File: src/rtl/sat_add_pipe.sv
// Two-stage pipelined saturating adder with valid/ready on both sides.
// Stage 1 registers operands and the raw sum; stage 2 clamps and produces flags.
module sat_add_pipe #(
  parameter int WIDTH = 16
) (
  input  logic             clk,
  input  logic             rst_n,
  input  logic             in_valid,
  output logic             in_ready,
  input  logic [WIDTH-1:0] in1,
  input  logic [WIDTH-1:0] in2,
  output logic             out_valid,
  input  logic             out_ready,
  output logic [WIDTH-1:0] out,
  output logic             zr,
  output logic             neg,
  output logic             ov,
  input  logic             clr_sticky,
  output logic             ov_sticky
);

  localparam logic [WIDTH-1:0] MaxPos = {1'b0, {(WIDTH-1){1'b1}}};
  localparam logic [WIDTH-1:0] MaxNeg = {1'b1, {(WIDTH-1){1'b0}}};

  logic             s1_valid_q, s1_valid_d;
  logic [WIDTH-1:0] s1_a_q, s1_a_d;
  logic [WIDTH-1:0] s1_b_q, s1_b_d;
  logic [WIDTH-1:0] s1_sum_q, s1_sum_d;

  logic             s2_valid_q, s2_valid_d;
  logic [WIDTH-1:0] s2_out_q, s2_out_d;
  logic             s2_zr_q, s2_zr_d;
  logic             s2_neg_q, s2_neg_d;
  logic             s2_ov_q, s2_ov_d;

  logic             sticky_q, sticky_d;

  logic             s1_ready;
  logic             s2_ready;
  logic             pos_ov;
  logic             neg_ov;

  // Overflow is only possible when both operands share a sign that the sum lost.
  assign pos_ov = ~s1_a_q[WIDTH-1] & ~s1_b_q[WIDTH-1] &  s1_sum_q[WIDTH-1];
  assign neg_ov =  s1_a_q[WIDTH-1] &  s1_b_q[WIDTH-1] & ~s1_sum_q[WIDTH-1];

  always_comb begin
    s2_ready   = ~s2_valid_q | out_ready;
    s1_ready   = ~s1_valid_q | s2_ready;

    s1_valid_d = s1_valid_q;
    s1_a_d     = s1_a_q;
    s1_b_d     = s1_b_q;
    s1_sum_d   = s1_sum_q;
    s2_valid_d = s2_valid_q;
    s2_out_d   = s2_out_q;
    s2_zr_d    = s2_zr_q;
    s2_neg_d   = s2_neg_q;
    s2_ov_d    = s2_ov_q;
    sticky_d   = sticky_q;

    if (s1_ready) begin
      s1_valid_d = in_valid;
      if (in_valid) begin
        s1_a_d   = in1;
        s1_b_d   = in2;
        s1_sum_d = in1 + in2;
      end
    end

    // Stage-2 data only moves when a real result arrives, so a stalled output never changes.
    if (s2_ready) begin
      s2_valid_d = s1_valid_q;
      if (s1_valid_q) begin
        if (pos_ov) begin
          s2_out_d = MaxPos;
          s2_zr_d  = 1'b0;
          s2_neg_d = 1'b0;
          s2_ov_d  = 1'b1;
        end else if (neg_ov) begin
          s2_out_d = MaxNeg;
          s2_zr_d  = 1'b0;
          s2_neg_d = 1'b1;
          s2_ov_d  = 1'b1;
        end else begin
          s2_out_d = s1_sum_q;
          s2_zr_d  = ~|s1_sum_q;
          s2_neg_d = s1_sum_q[WIDTH-1];
          s2_ov_d  = 1'b0;
        end
      end
    end

    if (s2_valid_q && out_ready && s2_ov_q) begin
      sticky_d = 1'b1;
    end else if (clr_sticky) begin
      sticky_d = 1'b0;
    end
  end

  always_ff @(posedge clk or negedge rst_n) begin
    if (!rst_n) begin
      s1_valid_q <= 1'b0;
      s1_a_q     <= '0;
      s1_b_q     <= '0;
      s1_sum_q   <= '0;
      s2_valid_q <= 1'b0;
      s2_out_q   <= '0;
      s2_zr_q    <= 1'b0;
      s2_neg_q   <= 1'b0;
      s2_ov_q    <= 1'b0;
      sticky_q   <= 1'b0;
    end else begin
      s1_valid_q <= s1_valid_d;
      s1_a_q     <= s1_a_d;
      s1_b_q     <= s1_b_d;
      s1_sum_q   <= s1_sum_d;
      s2_valid_q <= s2_valid_d;
      s2_out_q   <= s2_out_d;
      s2_zr_q    <= s2_zr_d;
      s2_neg_q   <= s2_neg_d;
      s2_ov_q    <= s2_ov_d;
      sticky_q   <= sticky_d;
    end
  end

  assign in_ready  = s1_ready;
  assign out_valid = s2_valid_q;
  assign out       = s2_out_q;
  assign zr        = s2_zr_q;
  assign neg       = s2_neg_q;
  assign ov        = s2_ov_q;
  assign ov_sticky = sticky_q;

endmodule
File: config.mk
export PLATFORM = ihp-sg13g2
export DESIGN_NAME = sat_add_pipe
export DESIGN_NICKNAME = d
export VERILOG_FILES = /design/src/rtl/sat_add_pipe.sv
export SDC_FILE = /design/constraint.sdc
export NUM_CORES = 1
export LEC_CHECK = 0
export BUFFER_PORTS_ARGS = -buffer_cell sg13g2_buf_2
export CORE_MARGIN = 24
export CORE_UTILIZATION = 55
export CTS_BUF_LIST = sg13g2_buf_16
export CTS_CLUSTER_DIAMETER = 40
export DETAILED_ROUTE_END_ITERATION = 10
export PLACE_DENSITY = 0.81
export REMOVE_ABC_BUFFERS = 1
export SLEW_MARGIN = 20
export SYNTH_ARGS = -nofsm -noshare
export SYNTH_HDL_FRONTEND = slang
export SYNTH_SLANG_ARGS = --single-unit
File: constraint.sdc
create_clock -name clk -period 2.63 [get_ports clk]
set_clock_uncertainty 0.1 [all_clocks]
set_input_delay 0.526 -clock clk [delete_from_list [all_inputs] [get_ports clk]]
set_output_delay 0.526 -clock clk [all_outputs]
set_load 0.03 [all_outputs]
==> flow_metrics.tcl, run 1 <==
set metrics [dict create \
    worst-path-stages 11 \
    cts_buffer_depth 2 \
    portBuffers 58 \
    root_buffer "buf_16" \
    crit_chain "buf_2 -> or2_1 -> a221oi_1 -> o21ai_1 -> a21oi_1 -> o21ai_1 -> o21ai_1 -> nand3_1 -> a221oi_1 -> or4_1 -> nand3_1" \
    grt_usage_pct 5.78 \
    vias 2233 \
    syn_inst 292 \
    regToRegEndpoint "s1_sum_q[1]" \
    drtIter0Drc 146 \
    setup_ws_ns 0.468 \
    cp_num_buf_inv 1 \
    clk_pin_slew_ns 0.02 \
    grt_max_degree 9 \
    cts_tree "built" \
    cp_top_family "compound AO/OA/AOI/OAI gates" \
    rr_worst_depth 6 \
    cts_hold_buffers 0 \
    ios 59 \
    dp_cells 360 \
    synth.avg_cell_area_um2 15.1 \
    min-delay-start "zr" \
    antenna_cells 0 \
    routed_wl_mm 8.03 \
    ys_types 28 \
    n_tap_cell 0 \
    cts_setup_buffers 0 \
    synth-seq-cells 39 \
    yosysWarnings 1 \
    fin_area_mm2 0.00543 \
    wl_metal2_mm 4.36 \
    syn-cell-area_mm2 0.00442 \
    power_density_mw_per_mm2 399 \
    critPathLaunchType "primary input" \
    place_hpwl_mm 6.64 \
    ir_worst_vdd_v 0.00472 \
    ant_nets 0 \
    maxCapViolCount 0 \
    initial_utilization_pct 57.0 \
    cp_max_fo 6 \
    hold_violations 0 \
    clock.fmax_mhz 463 \
    cp_data_required_time_ns 2.56 \
    dieArea_mm2 0.0190 \
    critPathSlowestCell "o21ai_1" \
    min_period_ns 2.16 \
    placed_cell_area_mm2 0.00502 \
    critPathArrivalTime_ns 2.09 \
    preCtsSetupSlack_ns 0.327 \
    hold_path_end "zr" \
    fillers 377 \
    crit_top_cell "o21ai_1" \
    fin_nets 408 \
    drc 0 \
    ys_seq_area_share_pct 43.2 \
    rows 23 \
    core_mm2 0.00776 \
    reg2reg_from "out_valid" \
    ctsResizeCount 0 \
    max_slew_margin_pct 89.2 \
    hold-path-cell-count 2 \
    hp-class "register to register" \
    tightest_slew_ns 0.270 \
    final_cell_count_no_fill 370 \
    vias_per_cell 6.04 \
    critical-path-max-stage-delay_ns 0.23 \
    grt_antenna_before_repair 0 \
    criticalPathCategory "primary input to register" \
    cts.sinks 39 \
    slew_viol_final 0 \
    die_h_um 138 \
    run_status "finished, final reports clean" \
    rrSetupSlack_ns 1.29 \
    period_share_pct 82.2 \
    wl_metal4_um 156 \
    avgRoutedWirePerCell_um 21.7 \
    wl_metal3_mm 3.51 \
    grt_first_pass_wirelength_mm 12.8 \
    setup_violations 0 \
    grt_pass1_vias 2203 \
    drive_gt1_share_pct 19.2 \
    clk_latency_ns 0.16 \
    rsz0062_at_grt "no" \
    fanout_violations 0 \
    cts_made_buffers 9 \
    cts_htree_levels 3 \
    end_kind "register" \
    tns_ns 0 \
    dr.pass1.iters 4 \
    final_cell_mix "buf_2, nand2_1, dfrbpq_1" \
    grt_overflow 0 \
    areaGrowthSynthToFinish_pct 22.9 \
    die_width_um 138 \
    final_common_cell "buf_2" \
    p_leak_nw 183 \
    gp_congestion 0.517 \
]
==> cells by family after synthesis <==
family	count (synthesis)	synth area share (%)
buffers and inverters	34	4.68
muxes	4	1.64
DFF	39	43.2
and+or+nand+nor	100	19.2
AOI/OAI and AO/OA	84	21.0
xor gates and xnor gates	31	10.2
==> worst max-delay path by stage <==
stage                       from           to  slack (ns)
after global placement    in1[1]  s1_sum_q[8]        0.41
final                     in1[1]  s1_sum_q[8]        0.47
after floorplan           in1[1]  s1_sum_q[8]        0.58
after detailed placement  in1[1]  s1_sum_q[8]        0.33
after CTS                 in1[1]  s1_sum_q[8]        0.49
after global routing      in1[1]  s1_sum_q[8]        0.23
==> area by class of cell <==
type,count,area [um^2],share of cell area [%]
repair buffers,80,686,12.6
clock inverters,1,5.44,0.100
multi-input cells,219,2300,42.4
clock buffers,9,408,7.51
flip-flops and latches,39,1910,35.2
inverters,22,120,2.20
==> synth_stat cells, drive strengths merged <==
cell type / number / area, um^2
nand2: 47 / 345
dfrbpq: 39 / 1910
o21ai: 28 / 254
inv: 22 / 120
xnor2: 21 / 305
a221oi: 18 / 261
a21o: 17 / 216
a21oi: 16 / 145
nor2: 13 / 94.3
buf: 12 / 87.1
xor2: 10 / 145
nand3: 8 / 72.6
nor3: 6 / 68.9
a22oi: 5 / 54.2
nand2b: 5 / 45.4
nor4: 5 / 54.4
and2: 4 / 38.1
mux2: 4 / 72.6
or2: 4 / 36.3
nand4: 2 / 21.8
or3: 2 / 25.4
and3: 1 / 12.7
nand3b: 1 / 12.7
nor2b: 1 / 9.07
or4: 1 / 14.5
==> through the flow <==
step | hold WS (ns) | util, % | power (mW)
2_1_floorplan | 0.172 | - | 1.33
3_3_place_gp | 0.172 | 64.7 | 1.49
3_5_place_dp | 0.178 | 64.7 | 1.50
4_1_cts | 0.184 | 70.0 | 2.18
5_1_grt | 0.208 | 70.0 | 2.25
6_report | 0.184 | 70.0 | 2.17
==> report_power, final <==
| part | switching [mW] | internal, mW | total [mW] |
|---|---|---|---|
| Sequential | 0.0642 | 0.989 | 1.05 |
| Combinational | 0.261 | 0.182 | 0.443 |
| Clock | 0.175 | 0.497 | 0.672 |
==> state kept, by name (all words and copies together) (netlist names) <==
name and flops:
out 16, out_valid 1, ov 1, ov_sticky 1, s1_a_q 1, s1_b_q 1
s1_sum_q 16, s1_valid_q 1, zr 1
==> layer usage <==
layer,share of wire [%],up-vias,GRT usage (%)
Metal5,0,-,0
Metal4,1.9,0,0
Metal3,44,41,8.88
Metal2,54,981,14.9
Metal1,-,1211,-
==> tightest hold or removal path: cells and delay by family, from the launching register on <==
family | cells | cell delay, ns
compound gates | 1 | 0.04
flops | 1 | 0.17
simple gates | 1 | 0.04
Power figures use the tool's default switching activity.
==> run 2: changes to the inputs <==
ABC_AREA = 1   (was not set)
CORE_UTILIZATION = 54   (was 55)
clock period = 2 ns   (was 2.63 ns; I/O delays follow)
==> run 2 against run 1 <==
Area after synthesis down 11%. Global-route usage is 0.40 points lower. Core utilization grew 2.9 points. First-iteration DRC count decreased by 47%. Non-clock buffer count is 5 lower. Flip-flop and latch count unchanged. Sequential share of layout area rose by 3.5 points. Die area fell by 6.0%. Design area fell by 9.0%.
==> flow_metrics.tcl, run 2 <==
set metrics [dict create \
    min_period_ns 1.76 \
    cts_htree_levels 3 \
    rr_worst_depth 6 \
    avgRoutedWirePerCell_um 19.7 \
    yosysWarnings 1 \
    synth-main-ff-cell "dfrbpq_1" \
    critPathArrivalTime_ns 1.69 \
    finalCoreUtilization_pct 72.9 \
    grt_usage_pct 5.38 \
    rsz0062_at_grt "no" \
    dieArea_mm2 0.0178 \
    run_status "finished, final reports clean" \
    ctsResizeCount 0 \
    dr.pass1.iters 4 \
    synth_top_cell_by_area "dfrbpq_1" \
    slew_viol_final 0 \
    ys_top_cells_by_area "dfrbpq_1, o21ai_1, nand2_1, inv_1, nand2_2" \
    routed_wl_mm 6.88 \
    ys_types 24 \
    grt_max_degree 9 \
    power_density_mw_per_mm2 545 \
    ant_nets 0 \
    place_hpwl_mm 5.50 \
    cts_made_buffers 9 \
    rows 21 \
    areaGrowthSynthToFinish_pct 25.3 \
    drtIter0Drc 77 \
    vias 1885 \
    synth.avg_cell_area_um2 14.4 \
    period_share_pct 87.8 \
    cts_hold_buffers 0 \
    ys_seq_area_share_pct 48.4 \
    cts.sinks 39 \
    criticalPathCategory "primary input to register" \
    synth_top_area_share_pct 48.4 \
    regToRegEndpoint "out[7]" \
    min-delay-start "s1_valid_q" \
    grt_overflow 0 \
    tightest_slew_ns 0.345 \
    die_h_um 133 \
    grt_first_pass_wirelength_mm 11.0 \
    grt_pass1_vias 1966 \
    antenna_cells 0 \
    netlist_top_cells_count "o21ai_1, dfrbpq_1, inv_1" \
    cp_data_required_time_ns 1.94 \
    rrSetupSlack_ns 0.63 \
    end_kind "register" \
    syn_inst 274 \
    clk_latency_ns 0.16 \
    yosysMostFrequentCell "o21ai_1" \
    die_width_um 133 \
    drive_gt1_share_pct 24.6 \
    critPathLaunchType "primary input" \
    fin_nets 388 \
    ios 59 \
    cts_tree "built" \
    cts_buffer_depth 2 \
    vias_per_cell 5.39 \
    final_common_cell "buf_2" \
    n_tap_cell 0 \
    root_buffer "buf_16" \
    reg2reg_from "out_valid" \
    tns_ns 0 \
    hp-class "register to register" \
    drc 0 \
    fanout_violations 0 \
    hold_violations 0 \
    core_mm2 0.00678 \
    cts_setup_buffers 0 \
    final_cell_mix "buf_2, o21ai_1, dfrbpq_1" \
    synth-seq-cells 39 \
    ir_worst_vdd_v 0.00219 \
    startpoint "in2[0]" \
    cp_max_fo 3 \
    portBuffers 58 \
    max_slew_margin_pct 86.2 \
    maxCapViolCount 0 \
    setup_violations 0 \
    clk_pin_slew_ns 0.02 \
    gp_congestion 0.504 \
    syn-cell-area_mm2 0.00394 \
    p_leak_nw 152 \
    grt_antenna_before_repair 0 \
    initial_utilization_pct 58.2 \
    crit_path_end "s1_sum_q[14]" \
    clock.fmax_mhz 569 \
]
-- run 2: changes by cell type after synthesis, moves of 13 or more --
cell,previous run,this run
xnor2_1,21,8
nand2_2,1,16
a221oi_1,18,0
a21o_1,17,1
inv_1,22,37
o21ai_1,28,41
-- run 2: cell type report --
class / count / area [um^2]
sequential: 39 / 1910
fill: 314 / 1840
multi-input combinational: 189 / 1770
timing repair buffer: 75 / 650
clock buffer: 9 / 408
inverter: 37 / 201
clock inverter: 1 / 5.44
-- run 2: kinds of logic after synthesis --
family	synth area share, %
simple gates	25.1
flops	48.4
xor+xnor	6.26
buf+inv	6.76
compound gates	13.4
-- run 2: worst max-delay path: stages --
cell and delay (ns):
buf_2 0.06, nand2_2 0.07, o21ai_1 0.15, nand2_1 0.09
nand2_2 0.05, nand2_2 0.05, nand2_2 0.04, nand2_2 0.05
nand2_2 0.04, nand2_2 0.06, nand2_2 0.04, nand3_1 0.08
nand2_2 0.06, nand2_2 0.06, nand3_1 0.05, nand3_1 0.11
nand2b_2 0.06, nand2_2 0.05, nand2b_2 0.03, nand3_1 0.07
nand2_1 0.04
-- run 2: worst min path at each step --
stage                 to  slack [ns]  cells past startpoint
2_1_floorplan  out_valid        0.17                      2
3_3_place_gp   out_valid        0.18                      2
3_5_place_dp   out_valid        0.19                      2
4_1_cts        out_valid        0.19                      2
5_1_grt        ov_sticky        0.21                      2
6_report       out_valid        0.19                      2
-- run 2: routing by layer --
metal / GRT usage, % / vias up / share of wire [%] / wire (um)
Metal5: 0 / - / 0 / 0
Metal4: 0.234 / 0 / 1.9 / 129
Metal3: 8.22 / 14 / 45 / 3080
Metal2: 13.7 / 810 / 53 / 3670
Metal1: - / 1061 / - / -
-- run 2: per-stage QoR --
| step | hold WS (ns) | std cells | worst slack, ns | power (mW) | area, um^2 |
|---|---|---|---|---|---|
| finish | 0.192 | 350 | 0.243 | 2.70 | 4940 |
| global route | 0.212 | 350 | 0.0479 | 2.80 | 4940 |
| CTS | 0.191 | 350 | 0.250 | 2.71 | 4940 |
| detailed placement | 0.185 | 340 | 0.0929 | 1.81 | 4530 |
| global placement | 0.178 | 340 | 0.133 | 1.80 | 4530 |
| floorplan | 0.173 | 265 | 0.260 | 1.62 | 3880 |
-- run 2: report_power, final --
group	total [mW]	switching (mW)	internal, mW
clock network	0.887	0.233	0.653
registers	1.33	0.0663	1.26
logic	0.479	0.299	0.180
==> run 3: changes to the inputs <==
clock period = 1.9 ns   (was 2 ns; I/O delays follow)
==> run 3 against run 2 <==
Sequential power increased by 5%. Routed wire length increased by 3.5%. Combinational power increased by 4.8%. Sequential share of layout area about the same. Setup slack got worse by 0.029 ns. Via count increased by 1.3%. Non-clock buffer count unchanged. Clock-buffer cell count unchanged. Total power increased by 5.3%. Worst hold slack improved by 0.0017 ns. Die area unchanged. Critical path type unchanged. Critical endpoint unchanged.
==> flow_metrics.tcl, run 3 (synthesis gave the netlist of run 2 again) <==
set metrics [dict create \
    crit_chain "buf_2 -> nand2_2 -> o21ai_1 -> nand2_1 -> nand2_2 -> nand2_2 -> nand2_2 -> nand2_2 -> nand2_2 -> nand2_2 -> nand2_2 -> nand3_1 -> nand2_2 -> nand2_2 -> nand3_1 -> nand3_1 -> nand2b_2 -> nand2_2 -> nand2b_2 -> nand3_1 -> nand2_1" \
    cts_made_buffers 9 \
    run_status "finished, final reports clean" \
    ir_worst_vdd_v 0.00195 \
    end_kind "register" \
    drive_gt1_share_pct 24.9 \
    tightest_slew_ns 0.298 \
    rr_worst_depth 6 \
    critPathSlowestCell "nand3_1" \
    final_cell_count_no_fill 350 \
    grt_antenna_before_repair 0 \
    grt_usage_pct 5.55 \
    power_density_mw_per_mm2 574 \
    hold_slack_ns 0.194 \
    tns_ns 0 \
    initial_utilization_pct 58.2 \
    cp_num_buf_inv 1 \
    root_buffer "buf_16" \
    critical-path-max-stage-delay_ns 0.12 \
    max_slew_margin_pct 88.1 \
    critPathArrivalTime_ns 1.63 \
    clk_latency_ns 0.16 \
    regToRegEndpoint "out[3]" \
    dp_cells 339 \
    grt_overflow 0 \
    fanout_violations 0 \
    fin_nets 388 \
    cts_tree "built" \
    period_share_pct 88.7 \
    ant_nets 0 \
    setup_violations 0 \
    startpoint "in2[0]" \
    fillers 286 \
    vias 1909 \
    die_width_um 133 \
    cp_data_required_time_ns 1.84 \
    cp_top_family "simple AND/OR/NAND/NOR gates" \
    dieArea_mm2 0.0178 \
    vias_per_cell 5.45 \
    rrSetupSlack_ns 0.63 \
    avgRoutedWirePerCell_um 20.3 \
    clk_pin_slew_ns 0.02 \
    drtIter0Drc 88 \
    critPathLaunchType "primary input" \
    n_tap_cell 0 \
    crit_top_cell "nand2_2" \
    cp_max_fo 3 \
    ios 59 \
    cts_htree_levels 3 \
    cts.sinks 39 \
    final_cell_mix "buf_2, o21ai_1, dfrbpq_1" \
    grt_first_pass_wirelength_mm 11.4 \
    areaGrowthSynthToFinish_pct 25.3 \
    maxCapViolCount 0 \
    core_mm2 0.00678 \
    portBuffers 58 \
    hp-class "register to register" \
    final_common_cell "buf_2" \
    clock.fmax_mhz 593 \
    rows 21 \
    routed_wl_mm 7.12 \
    slew_viol_final 0 \
    criticalPathCategory "primary input to register" \
    crit_path_end "s1_sum_q[14]" \
    die_h_um 133 \
    place_hpwl_mm 5.54 \
    reg2reg_from "out_valid" \
    grt_max_degree 9 \
    ctsResizeCount 0 \
    hold_violations 0 \
    p_leak_nw 157 \
    rsz0062_at_grt "no" \
    min_period_ns 1.69 \
    cts_buffer_depth 2 \
    drc 0 \
    grt_pass1_vias 1982 \
    worst-path-stages 21 \
    dr.pass1.iters 4 \
    gp_congestion 0.507 \
    antenna_cells 0 \
]
run 3: changes by cell type in the layout (fill, tap and decap cells not counted):
cell	delta
buf_2	+1
buf_1	-1
run 3: how the worst min path moves through the flow:
stage / start / to / slack (ns) / depth (start not counted)
2_1_floorplan: s1_valid_q / out_valid / 0.17 / 2
3_3_place_gp: s1_valid_q / out_valid / 0.18 / 2
3_5_place_dp: zr / zr / 0.18 / 2
4_1_cts: s1_valid_q / out_valid / 0.19 / 2
5_1_grt: zr / zr / 0.20 / 2
6_report: zr / zr / 0.19 / 2
run 3: what timing repair did:
action / in CTS / in global routing
hold buffers: 0 / 0
setup buffers: 0 / 1
endpoints found under the setup margin: 0 / 1
run 3: where the power goes:
group	internal [mW]	switching, mW
combinational	0.190	0.312
sequential	1.33	0.0708
clock	0.688	0.247
total	2.21	0.629
run 3: routing by layer:
| layer | wire [um] | track usage, % | up-vias |
|---|---|---|---|
| Metal1 | - | - | 1062 |
| Metal2 | 3940 | 14.6 | 826 |
| Metal3 | 3090 | 8.36 | 19 |
| Metal4 | 78 | 0 | 2 |
| Metal5 | 19 | 0 | - |
run 3: worst min-delay path, stage by stage (launching register included):
cell	delay (ns)
dfrbpq_1	0.17
nand2_1	0.04
o21ai_1	0.04
run 3: final cells by class:
class / count / area (um^2) / area share [%]
Timing Repair Buffer: 75 / 651 / 13.2
Inverter: 37 / 201 / 4.07
Sequential cell: 39 / 1910 / 38.6
Multi-Input combinational cell: 189 / 1770 / 35.7
Clock inverter: 1 / 5.44 / 0.110
Clock buffer: 9 / 408 / 8.26
run 3: stage by stage:
stage	instance area, um^2	util [%]	setup slack [ns]	total power [mW]
after floorplan	3880	-	0.180	1.71
after global placement	4520	66.7	0.0828	1.89
after detailed placement	4520	66.7	0.0394	1.91
after CTS	4940	72.8	0.200	2.86
after global routing	4940	72.9	0.00367	2.95
final	4940	72.9	0.214	2.84
